--- src/rtl/dispatch_queue.sv ---
// dispatch_queue: circular fetch-to-dispatch instruction buffer; define DQ_STALL_CNT_EN to enable the stall_cnt counter
module dispatch_queue #(
  parameter int N_WAY    = 2,
  parameter int DQ_DEPTH = 8,
  parameter int XLEN     = 32
) (
  input  logic                                clock,
  input  logic                                reset,
  input  logic [N_WAY-1:0]                    fetch_valid,
  input  logic [N_WAY-1:0][XLEN-1:0]          fetch_inst,
  input  logic [N_WAY-1:0][XLEN-1:0]          fetch_pc,
  input  logic [N_WAY-1:0][XLEN-1:0]          fetch_npc,
  output logic                                fetch_ready,
  output logic [N_WAY-1:0][3*XLEN+15:0]       dispatch_packet,
  output logic [N_WAY-1:0]                    branch_inst,
  input  logic [N_WAY-1:0]                    dispatched,
  input  logic                                take_branch,
  output logic [$clog2(DQ_DEPTH):0]           dq_count,
  output logic [31:0]                         stall_cnt
);
  localparam int AW = $clog2(DQ_DEPTH);
  localparam int CW = AW + 1;
  logic [XLEN-1:0] inst_q [DQ_DEPTH];
  logic [XLEN-1:0] pc_q   [DQ_DEPTH];
  logic [XLEN-1:0] npc_q  [DQ_DEPTH];
  logic [AW-1:0] head_q, head_d, tail_q, tail_d;
  logic [CW-1:0] count_q, count_d, enq, deq;
  logic run, enq_ok;
  assign dq_count    = count_q;
  assign fetch_ready = (CW'(DQ_DEPTH) - count_q) >= CW'(N_WAY);
  assign enq_ok      = fetch_ready && !take_branch;
  always_comb begin
    enq = '0;
    deq = '0;
    run = 1'b1;
    for (int i = 0; i < N_WAY; i++) begin
      enq = enq + CW'(fetch_valid[i]);
      run = run & dispatched[i] & (CW'(i) < count_q);
      deq = deq + CW'(run);
    end
    enq     = enq_ok ? enq : '0;
    head_d  = take_branch ? '0 : head_q + AW'(deq);
    tail_d  = take_branch ? '0 : tail_q + AW'(enq);
    count_d = take_branch ? '0 : count_q + enq - deq;
  end
  always_ff @(posedge clock) begin
    if (reset) begin
      head_q  <= '0;
      tail_q  <= '0;
      count_q <= '0;
    end else begin
      head_q  <= head_d;
      tail_q  <= tail_d;
      count_q <= count_d;
    end
  end
  // Payload needs no reset: lanes beyond dq_count are masked to zero.
  always_ff @(posedge clock) begin
    for (int i = 0; i < N_WAY; i++) begin
      if (enq_ok && fetch_valid[i]) begin
        inst_q[tail_q + AW'(i)] <= fetch_inst[i];
        pc_q[tail_q + AW'(i)]   <= fetch_pc[i];
        npc_q[tail_q + AW'(i)]  <= fetch_npc[i];
      end
    end
  end
  // Packet layout, MSB first: valid, inst, pc, npc, src1, src2, dest.
  for (genvar g = 0; g < N_WAY; g++) begin : g_lane
    logic [AW-1:0]   idx;
    logic            v;
    logic [XLEN-1:0] ins;
    logic [6:0]      op;
    logic [4:0]      src1, dest;
    assign idx  = head_q + AW'(g);
    assign v    = CW'(g) < count_q;
    assign ins  = v ? inst_q[idx] : '0;
    assign op   = ins[6:0];
    assign src1 = (op == 7'b0110111 || op == 7'b0010111 || op == 7'b1101111) ? 5'd0 : ins[19:15];
    assign dest = (op == 7'b1100011 || op == 7'b0100011) ? 5'd0 : ins[11:7];
    assign branch_inst[g]     = v && op == 7'b1100011;
    assign dispatch_packet[g] = v ? {1'b1, ins, pc_q[idx], npc_q[idx], src1, ins[24:20], dest} : '0;
  end
`ifdef DQ_STALL_CNT_EN
  logic [31:0] stall_q, stall_d;
  assign stall_d   = (count_q != '0 && !dispatched[0] && !take_branch && stall_q != '1) ? stall_q + 32'd1 : stall_q;
  assign stall_cnt = stall_q;
  always_ff @(posedge clock) begin
    if (reset) stall_q <= '0;
    else stall_q <= stall_d;
  end
`else
  assign stall_cnt = '0;
`endif
endmodule
--- config.mk ---
export PLATFORM = asap7
export DESIGN_NAME = dispatch_queue
export DESIGN_NICKNAME = d
export VERILOG_FILES = /design/src/rtl/dispatch_queue.sv
export SDC_FILE = /design/constraint.sdc
export NUM_CORES = 2
export LEC_CHECK = 0
export CAP_MARGIN = 10
export CELL_PAD_IN_SITES_DETAIL_PLACEMENT = 2
export CELL_PAD_IN_SITES_GLOBAL_PLACEMENT = 2
export CORE_AREA = 1 1 43.3 43.5
export CORNER = BC
export CTS_BUF_LIST = BUFx4_ASAP7_75t_R
export DETAILED_ROUTE_END_ITERATION = 16
export DIE_AREA = 0 0 44.3 44.5
export DONT_BUFFER_PORTS = 1
export PLACE_DENSITY = 0.93
export SYNTH_ARGS = -nofsm -noshare
export SYNTH_HDL_FRONTEND = slang
export SYNTH_SLANG_ARGS = --single-unit
--- constraint.sdc ---
# times in ps, capacitances in fF
create_clock -name clock -period 775 [get_ports clock]
set_input_delay 0 -clock clock [delete_from_list [all_inputs] [get_ports clock]]
set_output_delay 0 -clock clock [all_outputs]
set_load 2 [all_outputs]
--- asap7_excerpts/config.mk ---
# From asap7/config.mk (excerpt)
# The design's config.mk overrides what is set with ?=.
export DONT_USE_CELLS          = *x1p*_ASAP7* *xp*_ASAP7*
export DONT_USE_CELLS          += SDF* ICG*
export IO_PLACER_H             ?= M4
export IO_PLACER_V             ?= M5
export MIN_ROUTING_LAYER       ?= M2
export MIN_CLK_ROUTING_LAYER   ?= M4
export MAX_ROUTING_LAYER       ?= M7
--- asap7_excerpts/tech.lef ---
# From asap7/lef/asap7_tech_1x_201209.lef (excerpt)
LAYER M1
  TYPE ROUTING ;
  DIRECTION VERTICAL ;
  PITCH 0.036 ;
  WIDTH 0.018 ;
END M1
LAYER M2
  TYPE ROUTING ;
  DIRECTION HORIZONTAL ;
  WIDTH 0.018 ;
  PITCH 0.045 0.036 ;
END M2
LAYER M3
  TYPE ROUTING ;
  DIRECTION VERTICAL ;
  PITCH 0.036 ;
  WIDTH 0.018 ;
END M3
LAYER M4
  TYPE ROUTING ;
  DIRECTION HORIZONTAL ;
  PITCH 0.048 ;
  WIDTH 0.024 ;
END M4
LAYER M5
  TYPE ROUTING ;
  DIRECTION VERTICAL ;
  PITCH 0.048 ;
  WIDTH 0.024 ;
END M5
LAYER M6
  TYPE ROUTING ;
  DIRECTION HORIZONTAL ;
  PITCH 0.064 ;
  WIDTH 0.032 ;
END M6
LAYER M7
  TYPE ROUTING ;
  DIRECTION VERTICAL ;
  PITCH 0.064 ;
  WIDTH 0.032 ;
  TYPE ROUTING ;
  DIRECTION VERTICAL ;
END M7
# From asap7/lef/asap7sc7p5t_28_R_1x_220121a.lef (excerpt)
SITE asap7sc7p5t
  CLASS CORE ;
  SIZE 0.054 BY 0.270 ;
END asap7sc7p5t
--- asap7_excerpts/setRC.tcl ---
# From asap7/setRC.tcl (excerpt)
# Resistance in kohm and capacitance in fF, per um of wire. Final timing uses extracted values instead.
set_layer_rc -layer M2 -resistance 4.62311E-02 -capacitance 1.84542E-01
set_layer_rc -layer M3 -resistance 3.63251E-02 -capacitance 1.53955E-01
set_layer_rc -layer M4 -resistance 2.03083E-02 -capacitance 1.89434E-01
set_layer_rc -layer M5 -resistance 1.93005E-02 -capacitance 1.71593E-01
set_layer_rc -layer M6 -resistance 1.18619E-02 -capacitance 1.76146E-01
set_layer_rc -layer M7 -resistance 1.25311E-02 -capacitance 1.47030E-01
set_wire_rc -signal -resistance 3.23151E-02 -capacitance 1.73323E-01
set_wire_rc -clock -resistance 5.13971E-02 -capacitance 1.44549E-01
--- asap7_excerpts/cells.lib ---
/* Excerpt of the cell library that the flow read, with its values unchanged. It holds, for a
   selection of cell families, the type with the most total area after synthesis. It also covers
   part of the worst setup path after layout. Some of that path's arcs have their delay table, with
   only the index points near the path's slews and loads. Where several tables fit an arc's edges,
   the slowest sets its delay; tables that set no delay on this path are left out. All files have
   the units and conditions of the first. Other cells, attributes and tables are omitted. */
/* asap7/lib/NLDM/asap7sc7p5t_AO_RVT_FF_nldm_211120.lib.gz */
library (asap7sc7p5t_AO_RVT_FF_nldm_211120) {
  delay_model : table_lookup;
  capacitive_load_unit (1,ff);
  leakage_power_unit : "1pW";
  time_unit : "1ps";
  voltage_unit : "1V";
  input_threshold_pct_fall : 50;
  input_threshold_pct_rise : 50;
  nom_temperature : 0;
  nom_voltage : 0.77;
  output_threshold_pct_fall : 50;
  output_threshold_pct_rise : 50;
  slew_lower_threshold_pct_fall : 10;
  slew_lower_threshold_pct_rise : 10;
  slew_upper_threshold_pct_fall : 90;
  slew_upper_threshold_pct_rise : 90;
  operating_conditions (PVT_0P77V_0C) {
    process : 1;
    temperature : 0;
    voltage : 0.77;
  }
  lu_table_template (delay_template_7x7_x1) {
    variable_1 : input_net_transition;
    variable_2 : total_output_net_capacitance;
  }
  cell (AO22x1_ASAP7_75t_R) {
    area : 0.13122;
    pin (Y) {
      direction : output;
      function : "(A1 * A2) + (B1 * B2)";
      timing () {
        related_pin : "B1";
        timing_sense : positive_unate;
        timing_type : combinational;
        when : "(!A1 * A2 * B2)";
        cell_fall (delay_template_7x7_x1) {
          index_1 ("40, 80");
          index_2 ("2.88, 5.76, 11.52");
          values ( \
            "34.1575, 41.3251, 54.7311", \
            "41.6523, 48.8804, 62.475" \
          );
        }
      }
    }
    pin (A1) {
      direction : input;
      capacitance : 0.415121;
      rise_capacitance : 0.415121;
      fall_capacitance : 0.414887;
    }
    pin (A2) {
      direction : input;
      capacitance : 0.451093;
      rise_capacitance : 0.445555;
      fall_capacitance : 0.451093;
    }
    pin (B1) {
      direction : input;
      capacitance : 0.439486;
      rise_capacitance : 0.439486;
      fall_capacitance : 0.434294;
    }
    pin (B2) {
      direction : input;
      capacitance : 0.466129;
      rise_capacitance : 0.466129;
      fall_capacitance : 0.465552;
    }
  }
  cell (AOI21x1_ASAP7_75t_R) {
    area : 0.11664;
    leakage_power () {
      value : 80.7926;
    }
    pin (Y) {
      direction : output;
      function : "(!A1 * !B) + (!A2 * !B)";
    }
    pin (A1) {
      direction : input;
      capacitance : 1.23979;
      rise_capacitance : 1.22328;
      fall_capacitance : 1.23979;
    }
    pin (A2) {
      direction : input;
      capacitance : 1.08977;
      rise_capacitance : 1.08884;
      fall_capacitance : 1.08977;
    }
    pin (B) {
      direction : input;
      capacitance : 1.24162;
      rise_capacitance : 1.24162;
      fall_capacitance : 1.23913;
    }
  }
}
/* asap7/lib/NLDM/asap7sc7p5t_INVBUF_RVT_FF_nldm_220122.lib.gz */
library (asap7sc7p5t_INVBUF_RVT_FF_nldm_211120) {
  lu_table_template (delay_template_7x7_x1) {
    variable_1 : input_net_transition;
    variable_2 : total_output_net_capacitance;
  }
  cell (BUFx16f_ASAP7_75t_R) {
    area : 0.32076;
    pin (Y) {
      direction : output;
      function : "A";
      timing () {
        related_pin : "A";
        timing_sense : positive_unate;
        timing_type : combinational;
        cell_rise (delay_template_7x7_x1) {
          index_1 ("40, 80, 160");
          index_2 ("46.08, 92.16");
          values ( \
            "31.077, 40.2238", \
            "36.6105, 45.7797", \
            "43.7962, 52.9194" \
          );
        }
      }
    }
    pin (A) {
      direction : input;
      capacitance : 2.5975;
      rise_capacitance : 2.59713;
      fall_capacitance : 2.5975;
    }
  }
  cell (BUFx2_ASAP7_75t_R) {
    area : 0.0729;
    leakage_power () {
      value : 86.9786;
    }
    pin (Y) {
      direction : output;
      function : "A";
    }
    pin (A) {
      direction : input;
      capacitance : 0.577042;
      rise_capacitance : 0.577042;
      fall_capacitance : 0.576706;
    }
  }
  cell (BUFx6f_ASAP7_75t_R) {
    area : 0.1458;
    pin (Y) {
      direction : output;
      function : "A";
      timing () {
        related_pin : "A";
        timing_sense : positive_unate;
        timing_type : combinational;
        cell_rise (delay_template_7x7_x1) {
          index_1 ("20, 40, 80");
          index_2 ("46.08, 92.16");
          values ( \
            "35.7968, 56.5456", \
            "39.4394, 60.216", \
            "44.03, 64.9119" \
          );
        }
      }
    }
    pin (A) {
      direction : input;
      capacitance : 1.33316;
      rise_capacitance : 1.33316;
      fall_capacitance : 1.32962;
    }
  }
}
/* asap7/lib/NLDM/asap7sc7p5t_OA_RVT_FF_nldm_211120.lib.gz */
library (asap7sc7p5t_OA_RVT_FF_nldm_211120) {
  lu_table_template (delay_template_7x7_x1) {
    variable_1 : input_net_transition;
    variable_2 : total_output_net_capacitance;
  }
  cell (OA21x2_ASAP7_75t_R) {
    area : 0.10206;
    leakage_power () {
      value : 118.393;
    }
    pin (Y) {
      direction : output;
      function : "(A1 * B) + (A2 * B)";
    }
    pin (A1) {
      direction : input;
      capacitance : 0.618357;
      rise_capacitance : 0.61012;
      fall_capacitance : 0.618357;
    }
    pin (A2) {
      direction : input;
      capacitance : 0.64849;
      rise_capacitance : 0.64849;
      fall_capacitance : 0.648421;
    }
    pin (B) {
      direction : input;
      capacitance : 0.636321;
      rise_capacitance : 0.636321;
      fall_capacitance : 0.629252;
    }
  }
  cell (OA31x2_ASAP7_75t_R) {
    area : 0.2187;
    pin (Y) {
      direction : output;
      function : "(A1 * B1) + (A2 * B1) + (A3 * B1)";
      timing () {
        related_pin : "A1";
        timing_sense : positive_unate;
        timing_type : combinational;
        cell_rise (delay_template_7x7_x1) {
          index_1 ("20, 40, 80, 160");
          index_2 ("1.44, 2.88, 5.76, 11.52");
          values ( \
            "25.3348, 28.122, 32.7643, 41.0009", \
            "30.8592, 33.5804, 38.0418, 46.3204", \
            "38.2093, 41.0814, 45.8251, 54.1132", \
            "48.9583, 52.0288, 56.8919, 65.2259" \
          );
        }
      }
    }
    pin (A1) {
      direction : input;
      capacitance : 0.976859;
      rise_capacitance : 0.958731;
      fall_capacitance : 0.976859;
    }
    pin (A2) {
      direction : input;
      capacitance : 0.981166;
      rise_capacitance : 0.965254;
      fall_capacitance : 0.981166;
    }
    pin (A3) {
      direction : input;
      capacitance : 1.15869;
      rise_capacitance : 1.15869;
      fall_capacitance : 1.1571;
    }
    pin (B1) {
      direction : input;
      capacitance : 0.556164;
      rise_capacitance : 0.556164;
      fall_capacitance : 0.54864;
    }
  }
}
/* asap7/lib/NLDM/asap7sc7p5t_SIMPLE_RVT_FF_nldm_211120.lib.gz */
library (asap7sc7p5t_SIMPLE_RVT_FF_nldm_250407) {
  lu_table_template (delay_template_7x7) {
    variable_1 : input_net_transition;
    variable_2 : total_output_net_capacitance;
  }
  cell (AND2x2_ASAP7_75t_R) {
    area : 0.08748;
    pin (Y) {
      direction : output;
      function : "(A * B)";
      timing () {
        related_pin : "B";
        timing_sense : positive_unate;
        timing_type : combinational;
        cell_rise (delay_template_7x7) {
          index_1 ("160, 320");
          index_2 ("23.04, 46.08");
          values ( \
            "62.9111, 93.4601", \
            "69.957, 100.328" \
          );
        }
      }
    }
    pin (A) {
      direction : input;
      capacitance : 0.565527;
      rise_capacitance : 0.565527;
      fall_capacitance : 0.554236;
    }
    pin (B) {
      direction : input;
      capacitance : 0.577011;
      rise_capacitance : 0.576139;
      fall_capacitance : 0.577011;
    }
  }
  cell (NAND3x1_ASAP7_75t_R) {
    area : 0.16038;
    pin (Y) {
      direction : output;
      function : "(!A) + (!B) + (!C)";
      timing () {
        related_pin : "B";
        timing_sense : negative_unate;
        timing_type : combinational;
        cell_rise (delay_template_7x7) {
          index_1 ("20, 40");
          index_2 ("5.76, 11.52");
          values ( \
            "28.0145, 43.3992", \
            "34.9429, 50.3349" \
          );
        }
      }
    }
    pin (A) {
      direction : input;
      capacitance : 1.42068;
      rise_capacitance : 1.41627;
      fall_capacitance : 1.42068;
    }
    pin (B) {
      direction : input;
      capacitance : 1.38196;
      rise_capacitance : 1.38196;
      fall_capacitance : 1.33708;
    }
    pin (C) {
      direction : input;
      capacitance : 1.33341;
      rise_capacitance : 1.33341;
      fall_capacitance : 1.28371;
    }
  }
  cell (OR3x1_ASAP7_75t_R) {
    area : 0.08748;
    cell_leakage_power : 72.8067;
    leakage_power () {
      value : 72.8067;
    }
    pin (Y) {
      direction : output;
      function : "(A) + (B) + (C)";
    }
    pin (A) {
      direction : input;
      capacitance : 0.653695;
      rise_capacitance : 0.653695;
      fall_capacitance : 0.652467;
    }
    pin (B) {
      direction : input;
      capacitance : 0.613187;
      rise_capacitance : 0.60146;
      fall_capacitance : 0.613187;
    }
    pin (C) {
      direction : input;
      capacitance : 0.646268;
      rise_capacitance : 0.633163;
      fall_capacitance : 0.646268;
    }
  }
}
/* asap7/lib/NLDM/asap7sc7p5t_SEQ_RVT_FF_nldm_220123.lib */
library (asap7sc7p5t_SEQ_RVT_FF_nldm_220123) {
  lu_table_template (delay_template_7x7) {
    variable_1 : input_net_transition;
    variable_2 : total_output_net_capacitance;
  }
  cell (DFFHQNx1_ASAP7_75t_R) {
    area : 0.2916;
    leakage_power () {
      value : 150.698;
    }
    pin (QN) {
      direction : output;
      function : "IQN";
    }
    pin (CLK) {
      direction : input;
      capacitance : 0.52201;
      rise_capacitance : 0.517449;
      fall_capacitance : 0.52201;
    }
    pin (D) {
      direction : input;
      capacitance : 0.62135;
      rise_capacitance : 0.62135;
      fall_capacitance : 0.619256;
    }
    ff (IQN,IQNN) {
      clocked_on : "CLK";
      next_state : "!D";
    }
  }
  cell (DFFHQNx3_ASAP7_75t_R) {
    area : 0.32076;
    pin (QN) {
      direction : output;
      function : "IQN";
      timing () {
        related_pin : "CLK";
        timing_sense : non_unate;
        timing_type : rising_edge;
        cell_rise (delay_template_7x7) {
          index_1 ("10, 20");
          index_2 ("11.52, 23.04, 46.08");
          values ( \
            "61.963, 74.8515, 97.1546", \
            "64.5615, 77.4797, 99.7151" \
          );
        }
      }
    }
    pin (CLK) {
      direction : input;
      capacitance : 0.522174;
      rise_capacitance : 0.518012;
      fall_capacitance : 0.522174;
    }
    pin (D) {
      direction : input;
      capacitance : 0.621641;
      rise_capacitance : 0.621641;
      fall_capacitance : 0.619516;
    }
    ff (IQN,IQNN) {
      clocked_on : "CLK";
      next_state : "!D";
    }
  }
}
---- After elaboration in Yosys (flattened, before gate mapping) ----
Memory sizes are Yosys's and may differ from the RTL's. A register that Yosys moved wholly into a read port is not among the register bits.
Cells that the tools add are included.
W data, S select, Z words.
word-level totals
  output and inout bits ................... 263
  memory bits (writable) .................. 768
  input bits .............................. 199
  flip-flop bits (word level) ............. 10
  word-level logic and storage cells ...... 60
  memories ................................ 3
memories
  memory  depth  width  rd ports  clocked after Yosys merged registers in  wr ports  line  RTL
  inst_q  8      32     2         1                                        2         23    logic [XLEN-1:0] inst_q [DQ_DEPTH];
  npc_q   8      32     2         1                                        2         25    logic [XLEN-1:0] npc_q [DQ_DEPTH];
  pc_q    8      32     2         1                                        2         24    logic [XLEN-1:0] pc_q [DQ_DEPTH];
operators by class
  muxes and demuxes ....................... 16
  order comparisons ....................... 3
  bitwise operators ....................... 3
  add/subtract/negate cells ............... 9
  reduce and logical (&&, ||, !) cells .... 13
  eq/ne operators ......................... 10
operator list
  operator               number
  $mux W112              2
  $mux W32               2
  $eq A7 B6 Y1 const B   4
  $eq A7 B7 Y1 const B   4
  $mux W5                4
  $eq A7 B5 Y1 const B   2
  $mux W3                3
  $lt A1 B4 Y1 const A   2
  $add A3 B1 Y3 const B  2
  $add A3 B2 Y3          2
  $logic_or A1 B1 Y1     6
  $logic_and A1 B1 Y1    5
  $add A1 B1 Y2          2
  $add A4 B2 Y4          1
  $ge A4 B2 Y1 const B   1
  $mux W1                4
  $sub A4 B2 Y4          1
  $sub A4 B4 Y4 const A  1
  $and A1 B1 Y1          3
  $mux W2                1
  $reduce_or A2 Y1       1
  $logic_not A1 Y1       1

---- Depth between registers and ports, before layout ----
An unclocked memory read counts as a cell.
  depth in word-level cells ............... 8
  gate-level depth with buffers ........... 12
  depth with buffers taken out ............ 11

---- Least setup slack after synthesis ----
No wires, ideal clock.
  path kind ............................... reg-to-reg
  start ................................... register count_q[2], in the netlist dq_count[2]
  end ..................................... register count_q[3], in the netlist dq_count[3]
  cell stages (with the launch flop) ...... 13
  slack ................................... 463.2 ps
  data required time ...................... 760.0 ps
  path buffers ............................ 3
  period minus slack after synthesis ...... 311.8 ps
  data arrival time ....................... 296.8 ps
  setup time .............................. 15.0 ps
  cells stage by stage .................... DFFHQNx1 BUFx3 AND3x1 BUFx2 BUFx2 OR3x1 FAx1 INVx1 FAx1 AND3x1 AO21x1 XNOR2x2 AND2x2
between the ends
  cells in the longest elaborated chain, start to end .. 6
RTL lines
  item                                                  line    RTL
  from (decl)                                           27      logic [CW-1:0] count_q, count_d, enq, deq;
  from (signal assigned)                                54      count_q <= count_d;
  $sub A4 B4 Y4 or $lt A1 B4 Y1 (tied branches)         30, 38
  $ge A4 B2 Y1 or $and A1 B1 Y1 (tied branches)         30, 38
  $logic_and A1 B1 Y1 or $and A1 B1 Y1 (tied branches)  31, 38
  $mux W2 or $and A1 B1 Y1 (tied branches)              41, 38
  $add A4 B2 Y4 or $add A1 B1 Y2 (tied branches)        44, 39
  $sub A4 B2 Y4 *                                       44      count_d = take_branch ? '0 : count_q + enq - deq;
Mark *: on every way between the ends. The rest lies on a longest branch, timed or not.
A chain may end at the register's enable or synchronous reset.

---- Cells and area after synthesis, for the excerpt's cell types ----
cells by type
  cell type         number  total area (um2)
  DFFHQNx1          778     226.865
  OA21x2            899     91.752
  OR3x1             949     83.019
  BUFx2             763     55.623
  AOI21x1           379     44.207
  AND2x2            282     24.669
  OA31x2            13      2.843
  BUFx6f            16      2.333
  AO22x1            10      1.312
  NAND3x1           1       0.160
  other types (35)  2787    265.400
  all cells         6877    798.182

---- Worst setup path after layout, arc by arc ----
Extracted parasitics: loads include the wires, and delays are computed at the effective capacitance, not at the whole load.
launch
  path kind ............................... reg-to-output
  launch clock arrival .................... 102.1 ps
arcs
  cell type  timing arc  edge in and out  input wire delay (ps)  input transition (ps)  load (fF)  cell delay (ps)  output arrival (ps)
  DFFHQNx3   CLK->QN     rise->rise       0.0                    15.2                   26.15      77.7             179.8
  BUFx6f     A->Y        rise->rise       3.6                    70.9                   55.75      29.8             213.3
  BUFx16f    A->Y        rise->rise       24.3                   100.0                  74.86      31.9             269.5
  BUFx3      A->Y        rise->rise       28.9                   100.4                  73.95      80.3             378.7
  AND2x2     B->Y        rise->rise       12.9                   171.2                  41.43      83.1             474.7
  AOI221x1   A2->Y       rise->fall       3.5                    139.0                  1.59       33.7             511.9
  AO22x1     B1->Y       fall->fall       0.4                    42.2                   6.86       43.9             556.2
  NAND3x1    B->Y        fall->rise       0.7                    39.6                   9.38       42.8             599.7
  OA31x2     A1->Y       rise->rise       4.3                    72.4                   3.59       40.5             644.5
end of the path
  data arrival time ....................... 645.4 ps
  data required time ...................... 775.0 ps
  slack ................................... 129.6 ps

==> qor.json <==
{
  "run_status": {
    "run_status": "complete, but fails checks",
    "violations": "max-slew violations"
  },
  "floorplanning": {
    "vertical_die_dimension_um": 44.5,
    "die-width_um": 44.3,
    "fp.dieArea_sq_mm": 0.00197,
    "fp.coreArea_sq_mm": 0.00179,
    "floorplan.io_pins": 462,
    "start_util_pct": 44.6,
    "placement_rows": 157
  },
  "power_and_ir_drop": {
    "power.static_leakage_nw": 665,
    "comb_power_share_pct": 52.6,
    "sw_frac_of_total_pct": 41.4,
    "net-switching-power_w": 0.00356,
    "part_of_the_power_in_registers_pct": 30.5,
    "cellInternalPower_w": 0.00504,
    "clockPowerShare_pct": 16.8,
    "cellPowerDensity_mw_per_mm2": 8970,
    "maximum_vdd_drop_v": 0.00332
  },
  "timing": {
    "final.setup.tns_ps": 0,
    "post_route_minimum_period_ps": 645,
    "final-max-slew-violation-count": 231,
    "hold_violations": 0,
    "hold_ws_ps": 8.53,
    "timing_worst_slew_pin_value_ps": 512,
    "setup_viol_count_final": 0,
    "timing.slew.headroom_pct": -59.8,
    "fin_crit_sh_pct": 83.3,
    "fmaxAchievable_ghz": 1.55,
    "grt_setup_unrepaired": "no",
    "skew_ps": 8.56
  },
  "grt": {
    "grt.m2_usage_pct": 44.7,
    "groute.usage.overall_pct": 23.2,
    "grt_start_max_net_pins": 141,
    "grt_use_m4_pct": 9.66,
    "grt_first_pass_wirelength_mm": 54.6,
    "gr-total-overflow": 0,
    "m3_usage_pct": 48.8,
    "grt_pass1_vias": 77600,
    "gr-max-usage-layer": "M3"
  },
  "cells_and_area": {
    "layout.nets": 8890,
    "final_design_area_no_fill_sq_um": 958,
    "fillers": 12700,
    "layout-area-overhead-vs-synth_pct": 20.1,
    "layout-drive-gt1-share_pct": 53.5,
    "antenna-diode-count": 0,
    "register_area_sq_um": 227,
    "area_taken_by_multi_input_logic_gates_sq_um": 492,
    "fin_cells": 9187
  },
  "routing": {
    "drt_pass1_iterations": 6,
    "dr_total_vias": 93700,
    "route.detailed.vias_per_inst": 10.2,
    "m3_length_mm": 24.0,
    "route.m4.wl_mm": 8.14,
    "detail_route.iter0.violations": 2301,
    "wire_per_inst_um": 5.37,
    "antenna_violating_nets_post_route": 0,
    "drc": 0,
    "route.layer.m2.wl_mm": 12.1,
    "drt-total-wl_mm": 49.4
  },
  "clock_network": {
    "cts_tree": "done",
    "clock_tree.root_cell": "BUFx4_ASAP7_75t_R",
    "worstSkewPairLatency_ps": 103,
    "cts-buffers-inserted": 147,
    "post_cts_setup_repair_buffer_count": 0,
    "htree_num_levels": 4,
    "ctsLongestPathBuffers": 3,
    "ctsHoldBuffers": 1361,
    "post_cts.resized_instances": 0,
    "cts.reportedPaths.clkPinSlew_ps": 17,
    "cts.sink_count": 778
  },
  "critical_path": {
    "regToRegSetupSlack_ps": 180,
    "timing.critical_path.cells": "BUFx6f, BUFx16f, BUFx3, AND2x2, AOI221x1, AO22x1, NAND3x1, OA31x2",
    "cp.required_ps": 775,
    "setup.worst_path.class": "flop to output port",
    "critical-path-max-stage-delay_ps": 83,
    "worst_ep_arrival_time_ps": 645,
    "crit_path_start_kind": "flop",
    "critical_path.endpoint_type": "output port",
    "timing.critical_path.slowest_stage_cell": "AND2x2_ASAP7_75t_R",
    "critPathMaxFanout": 75
  },
  "yosys": {
    "post_synth_xor_area_fraction_pct": 0.201,
    "per_instance_average_area_after_synthesis_sq_um": 0.116,
    "yosys.area_share.simple_pct": 24.0,
    "synth.top_cells.by_count": "OR3x1_ASAP7_75t_R, OA21x2_ASAP7_75t_R, DFFHQNx1_ASAP7_75t_R, BUFx2_ASAP7_75t_R, AO21x1_ASAP7_75t_R",
    "synthTopCellsByArea": "DFFHQNx1_ASAP7_75t_R, OA21x2_ASAP7_75t_R, OR3x1_ASAP7_75t_R, BUFx2_ASAP7_75t_R, OA211x2_ASAP7_75t_R",
    "yosysUniqueCellTypes": 45,
    "synth_top_flop_cell": "DFFHQNx1_ASAP7_75t_R",
    "synthesis.yosys.warnings": 1,
    "netlist.top_cell.by_area": "DFFHQNx1_ASAP7_75t_R",
    "synth-seq-area-share_pct": 28.4,
    "synth_comb_area_leader": "compound AO/OA/AOI/OAI gates",
    "syn-instance-count": 6877,
    "synth_top_area_share_pct": 28.4,
    "post-synth-top-count-cell": "OR3x1_ASAP7_75t_R",
    "postSynth.asyncResetShare_pct": 0,
    "post_synth_instance_area_sq_um": 798,
    "share_of_the_synthesized_area_in_compound_gates_ao_oa_aoi_oai_pct": 37.3,
    "post_synth_fa_ha_maj_area_fraction_pct": 0.0767,
    "yosys_register_bits": 778
  },
  "placement": {
    "dpl.cell_count": 6548,
    "place.port_buffers": 0,
    "postPlaceCellArea_sq_um": 759,
    "dp_hpwl_mm": 17.5,
    "global_placer_s_final_weighted_congestion": 0.576
  },
  "job": {
    "count_of_max_cap_constraint_violations": 0
  },
  "min_path": {
    "hold_path.class": "primary input to flop"
  }
}
state kept, by name (all words and copies together) (netlist names):
| signal | count |
|---|---|
| inst_q | 256 |
| dq_count | 4 |
| pc_q | 256 |
| head_q | 3 |
| tail_q | 3 |
| npc_q | 256 |
worst max-delay path: cells and delay by family (launching register included):
kind / cells / cell delay, ps
flip-flops: 1 / 78
buffers and inverters: 3 / 142
AND/OR/NAND/NOR: 2 / 126
AO/OA/AOI/OAI: 3 / 118
cells in the final DEF (no fill, tap or decap), types with 34 or more instances in the layout:
cell type / synthesis / layout
NOR2x1_ASAP7_75t_R: 55 / 51
NAND2x1_ASAP7_75t_R: 276 / 270
AO21x1_ASAP7_75t_R: 496 / 496
OA22x2_ASAP7_75t_R: 41 / 41
BUFx4_ASAP7_75t_R: 4 / 219
BUFx2_ASAP7_75t_R: 763 / 2379
OAI22x1_ASAP7_75t_R: 34 / 34
OA21x2_ASAP7_75t_R: 899 / 899
DFFHQNx1_ASAP7_75t_R: 778 / 775
OR3x1_ASAP7_75t_R: 949 / 941
OA211x2_ASAP7_75t_R: 458 / 458
BUFx3_ASAP7_75t_R: 64 / 62
AND3x1_ASAP7_75t_R: 414 / 410
BUFx6f_ASAP7_75t_R: 16 / 40
OR2x2_ASAP7_75t_R: 177 / 176
OAI21x1_ASAP7_75t_R: 259 / 259
AND2x2_ASAP7_75t_R: 282 / 279
AOI21x1_ASAP7_75t_R: 379 / 379
INVx1_ASAP7_75t_R: 342 / 339
layout make-up:
| class | instances | share of cell area, % |
|---|---|---|
| clock buffers | 219 | 2.33 |
| inverters | 346 | 1.60 |
| flip-flops and latches | 778 | 23.7 |
| tie cells | 32 | 0.146 |
| clock inverters | 36 | 0.245 |
| well taps | 393 | 1.20 |
| multi-input cells | 4897 | 51.4 |
| repair buffers | 2486 | 19.4 |
routing by layer:
metal,part of all wire (%),up-vias
M1,-,28000
M2,25,49700
M3,49,12200
M4,16,3545
M5,9.7,120
M6,0.23,60
M7,0.41,-
final timing paths:
path	cells after the start	start	end
worst max-delay path	8	head_q[1]	dispatch_packet[122]
worst min-delay path	8	fetch_npc[11]	npc_q[2][11]
worst max register to register	11	dq_count[0]	pc_q[7][9]
worst min register to register	3	pc_q[3][3]	pc_q[3][3]
per-stage QoR:
step / total power, W / setup slack, ps / util [%]
floorplan: 0.00554 / 463 / -
detailed placement: 0.00599 / 293 / 42.4
finish: 0.00860 / 130 / 53.5
CTS: 0.00764 / 173 / 49.3
global placement: 0.00592 / 298 / 42.4
global route: 0.00861 / 119 / 53.5
kinds of logic after synthesis:
logic type | Yosys count
and+or+nand+nor | 2181
AOI/OAI and AO/OA | 2703
buffers and inverters | 1201
adders and majority gates | 3
xor gates and xnor gates | 10
other | 1
DFF | 778
power groups by stage:
stage / clock network (W) / registers [W] / logic (W)
2_1_floorplan: 0 / 0.00253 / 0.00301
4_1_cts: 0.00132 / 0.00253 / 0.00379
3_3_place_gp: 0 / 0.00257 / 0.00335
3_5_place_dp: 0 / 0.00258 / 0.00341
6_report: 0.00145 / 0.00263 / 0.00452
5_1_grt: 0.00145 / 0.00263 / 0.00453
(Power assumes the default switching activity.)
